File: config.mk
export PLATFORM = asap7
export DESIGN_NAME = interrupt_controller
export DESIGN_NICKNAME = d
export VERILOG_FILES = /design/src/rtl/intc_pkg.sv /design/src/rtl/intc_prio_enc.sv /design/src/rtl/interrupt_controller.sv
export SDC_FILE = /design/constraint.sdc
export NUM_CORES = 1
export LEC_CHECK = 0
export BUFFER_PORTS_ARGS = -buffer_cell BUFx4_ASAP7_75t_R
export CORE_MARGIN = 1
export CORE_UTILIZATION = 50
export CORNER = WC
export CTS_CLUSTER_DIAMETER = 5
export CTS_CLUSTER_SIZE = 24
export DETAILED_ROUTE_END_ITERATION = 7
export PLACE_DENSITY = 0.77
export SYNTH_ARGS = -nofsm -noshare
export SYNTH_HDL_FRONTEND = slang
export SYNTH_SLANG_ARGS = --single-unit
File: constraint.sdc
# times in ps, capacitances in fF
create_clock -name clock -period 390 [get_ports clock]
set_input_delay 19.5 -clock clock [delete_from_list [all_inputs] [get_ports clock]]
set_output_delay 19.5 -clock clock [all_outputs]
set_load 5 [all_outputs]
File: src/rtl/intc_pkg.sv
// -----------------------------------------------------------------------------
// intc_pkg
// Shared definitions for the interrupt controller slice:
//   - default number of maskable request lines and matching vector width
//   - vector value reported while an NMI is requested or in service
//   - controller FSM state encoding
// -----------------------------------------------------------------------------
package intc_pkg;

    localparam int N_IRQ_DEF = 32'd8;
    localparam int VEC_W_DEF = 32'd3;

    // int_vector reads as this value during NMI_REQ / NMI_SERV
    localparam int unsigned NMI_VEC = 32'd0;

    typedef enum logic [2:0] {
        ST_IDLE     = 3'd0,
        ST_REQ      = 3'd1,
        ST_SERV     = 3'd2,
        ST_NMI_REQ  = 3'd3,
        ST_NMI_SERV = 3'd4
    } intc_state_e;

endpackage

File: src/rtl/intc_prio_enc.sv
// -----------------------------------------------------------------------------
// intc_prio_enc
// Combinational priority encoder, lowest set index wins.
// Ports:
//   elig  in  N   eligible request vector (pending and unmasked)
//   any   out 1   at least one bit of elig is set
//   idx   out W   index of the lowest set bit (0 when none set)
// -----------------------------------------------------------------------------
module intc_prio_enc #(
    parameter int N = 32'd8,
    parameter int W = 32'd3
) (
    input  logic [N-1:0] elig,
    output logic         any,
    output logic [W-1:0] idx
);

    // Scan from the top down so the lowest set index is the last one written
    always_comb begin
        any = |elig;
        idx = {W{1'b0}};
        for (int i = N - 1; i >= 0; i--) begin
            idx = elig[i] ? W'(i) : idx;
        end
    end

endmodule

File: src/rtl/interrupt_controller.sv
// -----------------------------------------------------------------------------
// interrupt_controller
// Collects N_IRQ maskable device requests plus one NMI, applies a mask,
// selects the highest-priority (lowest index) source and runs the request /
// acknowledge / end-of-interrupt handshake with the CPU. An NMI may preempt
// a maskable request or a maskable handler in service (one level deep).
//
// Build option: define IRQ_EDGE_TRIGGER_EN for rising-edge capture of irq_in
// (pend bit cleared by the ack of that vector). Without it, pend is irq_in
// registered for one cycle (level mode).
//
// Ports:
//   clock                   in   system clock, rising edge
//   reset                   in   synchronous active-high reset
//   irq_in[N_IRQ]           in   device request lines
//   nmi_in                  in   non-maskable request, rising-edge triggered
//   mask_wr / mask_data     in   mask register load strobe / value (1 = off)
//   CPU_busy                in   blocks starting a new maskable request
//   int_ack                 in   CPU accepts the current request
//   eoi                     in   end of the handler in service
//   interrupt_r             out  maskable request to the CPU
//   NON_maskable_interrupt  out  NMI request to the CPU
//   int_vector[VEC_W]       out  requested / in-service source (0 for NMI)
//   in_service              out  a handler is active
// -----------------------------------------------------------------------------
module interrupt_controller
    import intc_pkg::*;
#(
    parameter int N_IRQ = N_IRQ_DEF,
    parameter int VEC_W = VEC_W_DEF
) (
    input  logic             clock,
    input  logic             reset,
    input  logic [N_IRQ-1:0] irq_in,
    input  logic             nmi_in,
    input  logic             mask_wr,
    input  logic [N_IRQ-1:0] mask_data,
    input  logic             CPU_busy,
    input  logic             int_ack,
    input  logic             eoi,
    output logic             interrupt_r,
    output logic             NON_maskable_interrupt,
    output logic [VEC_W-1:0] int_vector,
    output logic             in_service
);

    intc_state_e      state_r, state_s;
    logic [N_IRQ-1:0] pend_r, pend_s, mask_r, elig_s;
    logic             nmi_prev_r, nmi_pend_r, nmi_pend_s;
    logic [VEC_W-1:0] cur_vec_r, cur_vec_s, win_s, vec_s;
    logic             resume_r, resume_s, req_held_r, req_held_s;
    logic             any_s, ack_nmi_s;
    logic             irq_out_s, nmi_out_s, ins_out_s;

    assign elig_s = pend_r & ~mask_r;

    intc_prio_enc #(
        .N (N_IRQ),
        .W (VEC_W)
    ) u_prio_enc (
        .elig (elig_s),
        .any  (any_s),
        .idx  (win_s)
    );

`ifdef IRQ_EDGE_TRIGGER_EN
    logic [N_IRQ-1:0] irq_prev_r, pend_set_s, pend_clr_s;
    logic             ack_irq_s;

    // Edge capture: a new rising edge beats a same-cycle ack clear
    always_comb begin
        ack_irq_s  = (state_r == ST_REQ) && int_ack;
        pend_set_s = irq_in & ~irq_prev_r;
        pend_clr_s = ack_irq_s ? ({{(N_IRQ-1){1'b0}}, 1'b1} << cur_vec_r)
                               : {N_IRQ{1'b0}};
        pend_s     = (pend_r & ~pend_clr_s) | pend_set_s;
    end

    // Edge-detect history for the request lines
    always_ff @(posedge clock) begin
        if (reset) begin
            irq_prev_r <= {N_IRQ{1'b0}};
        end else begin
            irq_prev_r <= irq_in;
        end
    end
`else
    // Level mode: pend simply follows the lines one cycle late
    always_comb begin
        pend_s = irq_in;
    end
`endif

    // NMI pending: a fresh rising edge beats a same-cycle ack clear
    always_comb begin
        nmi_pend_s = (nmi_pend_r & ~ack_nmi_s) | (nmi_in & ~nmi_prev_r);
    end

    // Controller FSM next state; cur_vec is never overwritten while an NMI is
    // handled, so it doubles as the saved vector of the one-level stack
    always_comb begin
        state_s    = state_r;
        cur_vec_s  = cur_vec_r;
        resume_s   = resume_r;
        req_held_s = req_held_r;
        ack_nmi_s  = 1'b0;
        case (state_r)
            ST_IDLE: begin
                if (nmi_pend_r) begin
                    state_s    = ST_NMI_REQ;
                    resume_s   = 1'b0;
                    req_held_s = 1'b0;
                end else if (any_s && !CPU_busy) begin
                    state_s   = ST_REQ;
                    cur_vec_s = win_s;
                end else begin
                    state_s = ST_IDLE;
                end
            end
            ST_REQ: begin
                if (int_ack) begin
                    state_s = ST_SERV;
                end else if (nmi_pend_r) begin
                    state_s    = ST_NMI_REQ;
                    req_held_s = 1'b1;
                    resume_s   = 1'b0;
                end else begin
                    state_s = ST_REQ;
                end
            end
            ST_SERV: begin
                // An eoi in the same cycle ends the handler, so nothing resumes
                if (nmi_pend_r) begin
                    state_s    = ST_NMI_REQ;
                    resume_s   = !eoi;
                    req_held_s = 1'b0;
                end else if (eoi) begin
                    state_s = ST_IDLE;
                end else begin
                    state_s = ST_SERV;
                end
            end
            ST_NMI_REQ: begin
                if (int_ack) begin
                    state_s   = ST_NMI_SERV;
                    ack_nmi_s = 1'b1;
                end else begin
                    state_s = ST_NMI_REQ;
                end
            end
            ST_NMI_SERV: begin
                if (eoi) begin
                    if (resume_r) begin
                        state_s = ST_SERV;
                    end else if (req_held_r) begin
                        state_s = ST_REQ;
                    end else begin
                        state_s = ST_IDLE;
                    end
                    resume_s   = 1'b0;
                    req_held_s = 1'b0;
                end else begin
                    state_s = ST_NMI_SERV;
                end
            end
            default: begin
                state_s    = ST_IDLE;
                resume_s   = 1'b0;
                req_held_s = 1'b0;
            end
        endcase
    end

    // Outputs are decoded from the next state so they can be registered
    always_comb begin
        irq_out_s = (state_s == ST_REQ);
        nmi_out_s = (state_s == ST_NMI_REQ);
        ins_out_s = (state_s == ST_SERV) || (state_s == ST_NMI_SERV);
        if ((state_s == ST_REQ) || (state_s == ST_SERV)) begin
            vec_s = cur_vec_s;
        end else begin
            vec_s = VEC_W'(NMI_VEC);
        end
    end

    // State, pending, mask and registered outputs
    always_ff @(posedge clock) begin
        if (reset) begin
            state_r                <= ST_IDLE;
            pend_r                 <= {N_IRQ{1'b0}};
            mask_r                 <= {N_IRQ{1'b1}};
            nmi_prev_r             <= 1'b0;
            nmi_pend_r             <= 1'b0;
            cur_vec_r              <= {VEC_W{1'b0}};
            resume_r               <= 1'b0;
            req_held_r             <= 1'b0;
            interrupt_r            <= 1'b0;
            NON_maskable_interrupt <= 1'b0;
            int_vector             <= {VEC_W{1'b0}};
            in_service             <= 1'b0;
        end else begin
            state_r                <= state_s;
            pend_r                 <= pend_s;
            mask_r                 <= mask_wr ? mask_data : mask_r;
            nmi_prev_r             <= nmi_in;
            nmi_pend_r             <= nmi_pend_s;
            cur_vec_r              <= cur_vec_s;
            resume_r               <= resume_s;
            req_held_r             <= req_held_s;
            interrupt_r            <= irq_out_s;
            NON_maskable_interrupt <= nmi_out_s;
            int_vector             <= vec_s;
            in_service             <= ins_out_s;
        end
    end

endmodule

# == After elaboration in Yosys (flattened, before gate mapping) ==
# Index checks and enable logic that the tools add are counted.
# word_totals
regBits,32
wordCells,78
# classes
n_eq_ne,13
mux,33
bitwise_logic,9
reduce_logical,11
# op_table
cell,n
two-way mux 3 bit,13
one-hot mux 3 bit (5 select lines),1
"== test 3 x 2 -> 1 bit, second input constant",4
two-way mux 2 bit,6
two-way mux 1 bit,11
AND 8 bit,1
"inequality test 2 bit, second input constant",4
inverter 8 bit,1
OR reduction 8 bit,1
"== test 3 x 1 -> 1 bit, second input constant",2
"== test 3 bit, second input constant",2
one-hot mux 1 bit (5 select lines),1
AND reduction 5 bit,1
inverter 1 bit,4
one-hot mux 1 bit (4 select lines),1
AND reduction 4 bit,1
OR reduction 2 bit,2
logical NOT 3 bit,1
AND 1 bit,2
logical NOT 1 bit,2
logical OR 1 bit,2
"inequality test 2 x 1 -> 1 bit, second input constant",1
logical AND 1 bit,1
bitwise OR 1 bit,1

# == Logic depth before layout (Yosys ltp) ==
# logic_depth
depth_word,13
mapped_depth,8
mapped_depth_nobuf,6

# == Hierarchy ==
# From an unflattened synthesis, not the netlist that was laid out.
# unflattened
cells_unflattened,172
hier_area_um2,21.651
# by_module_without_submodules
module,n_inst,cells_per_inst,area_each_um2,seq_area_each_um2
interrupt_controller,1,154,20.135,9.331
intc_prio_enc,1,18,1.516,0.000

# == Worst setup path before layout ==
# Ideal clock, no wire load.
# synth_path
kind,register -> register
startpoint,reg state_r[2]
endpoint,reg int_vector[0]
setup_ps,28.3
arrival_time_ps,374.4
required_ps,361.7
path_slack_ps,-12.7
stages_incl_launch_ff,8
synth_period_minus_slack_ps,402.7
cell_sequence,DFFHQNx1 -> INVx2 -> AND5x1 -> AO21x1 -> AO221x1 -> AND3x1 -> BUFx6f -> OA21x2
# synth_between
elab_chain_cells,6
word_cells_on_any_way,12
cone_classes,eq/ne: 6; mux: 2; bitwise: 1; reduce/logical: 3
# synth_lines
item,line_no,source
"start, declared",interrupt_controller.sv:47,"intc_state_e state_r, state_s;"
"start signal, assigned",interrupt_controller.sv:202,state_r <= state_s;
== test 3 bit (tied with other cells),interrupt_controller.sv:107,case (state_r)
one-hot mux 3 bit (5 select lines),interrupt_controller.sv:107,
== test 3 x 1 -> 1 bit / == test 3 x 2 -> 1 bit (equally long branches),interrupt_controller.sv:179,if ((state_s == ST_REQ) || (state_s == ST_SERV)) begin
logical OR 1 bit,interrupt_controller.sv:179,
inverter 1 bit (no source line),--,
OR reduction 2 bit (no source line),--,
"end signal, assigned",interrupt_controller.sv:199,int_vector <= {VEC_W{1'b0}};
"end signal, assigned",interrupt_controller.sv:212,int_vector <= vec_s;
"end, declared",interrupt_controller.sv:43,"output logic [VEC_W-1:0] int_vector,"
# Several ways; a longest one is shown, not always the timed one.
# A chain may end at the register's enable or synchronous reset.

# == Worst setup path in the final report ==
# layout_path
startpoint,reg state_r[1]
endpoint,reg int_vector[0]
# The elaborated chain is that of the path after synthesis.

==> run_results.csv <==
group,metric,value,unit
critical_path,path_cells,"AND5x1, AO21x1, AO221x1, AND3x2, OA21x2",
clock_network,cts_tree,"built",
finish,nFillCells,185,
synthesis,syn_avg_cell_area,0.1267,sq um
power,power.density,5921,nW/um^2
synthesis,synth_warnings,1,
sta,hold_slack,5.603,ps
critical_path,arrival,431,ps
synthesis,synth_nets,186,
floorplanning,core.rowCount,23,
status,status,"finished clean",
sta,worstMarginPinSlew,194.7,ps
critical_path,crit_buf_inv,0,
drt,drt-total-wl,369,um
power,combPwrFrac,0.205,
power,peakVddDrop,1.988,mV
critical_path,required,444,ps
power,p_leak,340.3,nW
power,p_seq_frac,0.520,
finish,layout_common_cells,"BUFx2, DFFHQNx1, INVx1, BUFx4",
sta,hold_viol,0,
finish,area_growth,31.19,%
sta,timing.final.max_slew_violations,0,
sta,period_needed,377.6,ps
power,swShare,0.2538,
critical_path,crit_path_top_delay_cell,"DFFHQNx1",
synthesis,synth_cell_types,28,
floorplanning,ios,29,
drt,wl_per_cell,1.382,um
min_path,min_path_type,"input pin to flop",
clock_network,clk_pin_slew_worst_paths,44,ps
global_route,use_m3,0.1422,
global_route,grt_util_m2,0.1253,
drt,ant_nets,0,
global_route,grt_overflow,0,
critical_path,crit_family,"simple AND/OR/NAND/NOR gates",
critical_path,end_kind,"flop",
finish,nets,244,
synthesis,ys_ff_latch,32,
global_route,grt_pass1_vias,1537,
finish,drive_gt1_frac,0.4615,
critical_path,max_stage_delay,115,ps
power,p_clk_frac,0.275,
drt,vias,1553,
clock_network,cts.path.max_buffers,2,
synthesis,ys_seq_area_frac,0.4517,
finish,multi_input_area,9.492,sq um
sta,relSlewSlack,0.3915,
placement,io_buffers,28,
global_route,busiest_layer,"M3",
global_route,grt_pass1_wl,607,um
flow_run,max_cap_viol_count,0,
global_route,use_m4,0.03721,
power,internal_power,0.1194,mW
sta,skew,7.954,ps
synthesis,synth_cells,163,
drt,first_pass_iters,2,
power,netSwitchingPower,0.04073,mW
floorplanning,coreArea,39.57,sq um
floorplanning,initial_core_util,0.5221,
drt,drc,0,
clock_network,cts_htree_levels,2,
global_route,grt_max_degree,17,
drt,initialDrtViolationCount,34,
clock_network,clock_latency,76,ps
sta,setup_viol,0,
critical_path,worst_setup_path_start_kind,"flop",
clock_network,cts_num_sinks,32,
sta,rsz0062_at_grt,"false",
drt,viasPerCell,5.816,
finish,final_util,0.6850,
placement,place_congestion,0.5222,
floorplanning,dieWidth,8.428,um
sta,post-route-period-util,0.9682,
finish,n_antenna_cell,0,
global_route,grt_usage,0.06878,
synthesis,synth_area,20.66,sq um
floorplanning,die_h,8.428,um
finish,final_common_cell,"BUFx2",
clock_network,numCtsBuffers,5,
sta,fmax,2648,MHz
clock_network,clock-root-buffer,"BUFx2",
placement,dp_hpwl,278.4,um
finish,layout.area.seq,9.331,sq um
critical_path,crit_type,"flop to flop",
sta,fin_tns_setup,0,ps
critical_path,crit_fanout,8,
floorplanning,die_area,71.03,sq um
[area by class of cell]
type | instances | share of cell area
multi-input cells | 95 | 0.3502
flip-flops and latches | 32 | 0.3443
repair buffers | 57 | 0.1834
well taps | 46 | 0.04949
inverters | 30 | 0.04895
clock buffers | 7 | 0.02367
[tightest hold or removal path, cell delays in order]
cell    delay, ps
BUFx2          23
BUFx4          37
AND2x2         29
[path summary, 6_finish.rpt]
path / cells past startpoint / start / slack [ps] / end
setup / recovery: 5 / state_r[1] / 12 / int_vector[0]
hold reg to reg: 2 / req_held_r / 102 / req_held_r
setup reg to reg: 5 / state_r[1] / 12 / int_vector[0]
hold / removal: 3 / irq_in[0] / 6 / pend_r[0]
[cells by family (layout without fill, tap and decap cells)]
kind of cell / Yosys count / count (layout) / share of synthesized area
buffers and inverters: 36 / 94 / 0.08963
flip-flops: 32 / 32 / 0.4517
AO/OA/AOI/OAI: 42 / 42 / 0.2230
AND/OR/NAND/NOR: 53 / 53 / 0.2357
[Yosys cell counts]
library cell	n	area, sq um
DFFHQNx1	32	9.331
INVx1	29	1.268
AND2x2	15	1.312
AO21x1	15	1.312
NAND2x1	10	0.8748
OR2x2	10	0.8748
OA21x2	8	0.8165
AO22x1	4	0.5249
BUFx2	4	0.2916
NOR2x1	4	0.3499
OR4x1	4	0.4082
AND3x1	3	0.2624
AO221x1	3	0.4374
AOI21x1	3	0.3499
AOI22x1	2	0.2916
OA211x2	2	0.2333
OAI21x1	2	0.2333
OR3x1	2	0.1750
OR5x1	2	0.2333
AND4x1	1	0.1021
AND5x1	1	0.1166
AO22x2	1	0.1458
AO32x1	1	0.1166
BUFx3	1	0.08748
BUFx6f	1	0.1458
INVx2	1	0.05832
NOR3x1	1	0.1604
OAI22x1	1	0.1458
[what timing repair did]
| action | CTS | global route |
|---|---|---|
| setup endpoints to repair | 0 | 3 |
| setup buffers | 0 | 5 |
| hold buffers | 11 | 5 |
| hold endpoints to repair | 13 | 5 |
| gates resized for setup | 0 | 1 |
[registers in the layout (all words and copies together), names as in the netlist]
name and flops:
in_service 1, resume_r 1, pend_r 8, interrupt_r 1
nmi_prev_r 1, NON_maskable_interrupt 1, int_vector 3, nmi_pend_r 1
req_held_r 1, cur_vec_r 3, mask_r 8, state_r 3
[per-layer routing]
metal	wire length, um	up-vias
M1	-	652
M4	37	26
M7	0	-
M3	183	93
M6	0	0
M5	22	0
M2	126	782
[metrics by stage]
step / worst slack [ps] / cells / total power [mW] / area, sq um
finish: 12.41 / 267 / 0.1605 / 27.10
global route: 0.7699 / 267 / 0.1651 / 27.10
CTS: 8.329 / 257 / 0.1595 / 26.36
detailed placement: 17.06 / 239 / 0.1162 / 24.92
global placement: 23.49 / 239 / 0.1156 / 24.92
floorplan: -9.361 / 163 / 0.1078 / 20.66
[power by group through the flow]
stage	combinational, mW	clock, mW	sequential, mW
global placement	0.0291	0	0.0865
CTS	0.0311	0.0448	0.0836
detailed placement	0.0296	0	0.0866
global route	0.0344	0.0471	0.0836
finish	0.0330	0.0441	0.0835
floorplan	0.0216	0	0.0862
Power figures use the tool's default switching activity.
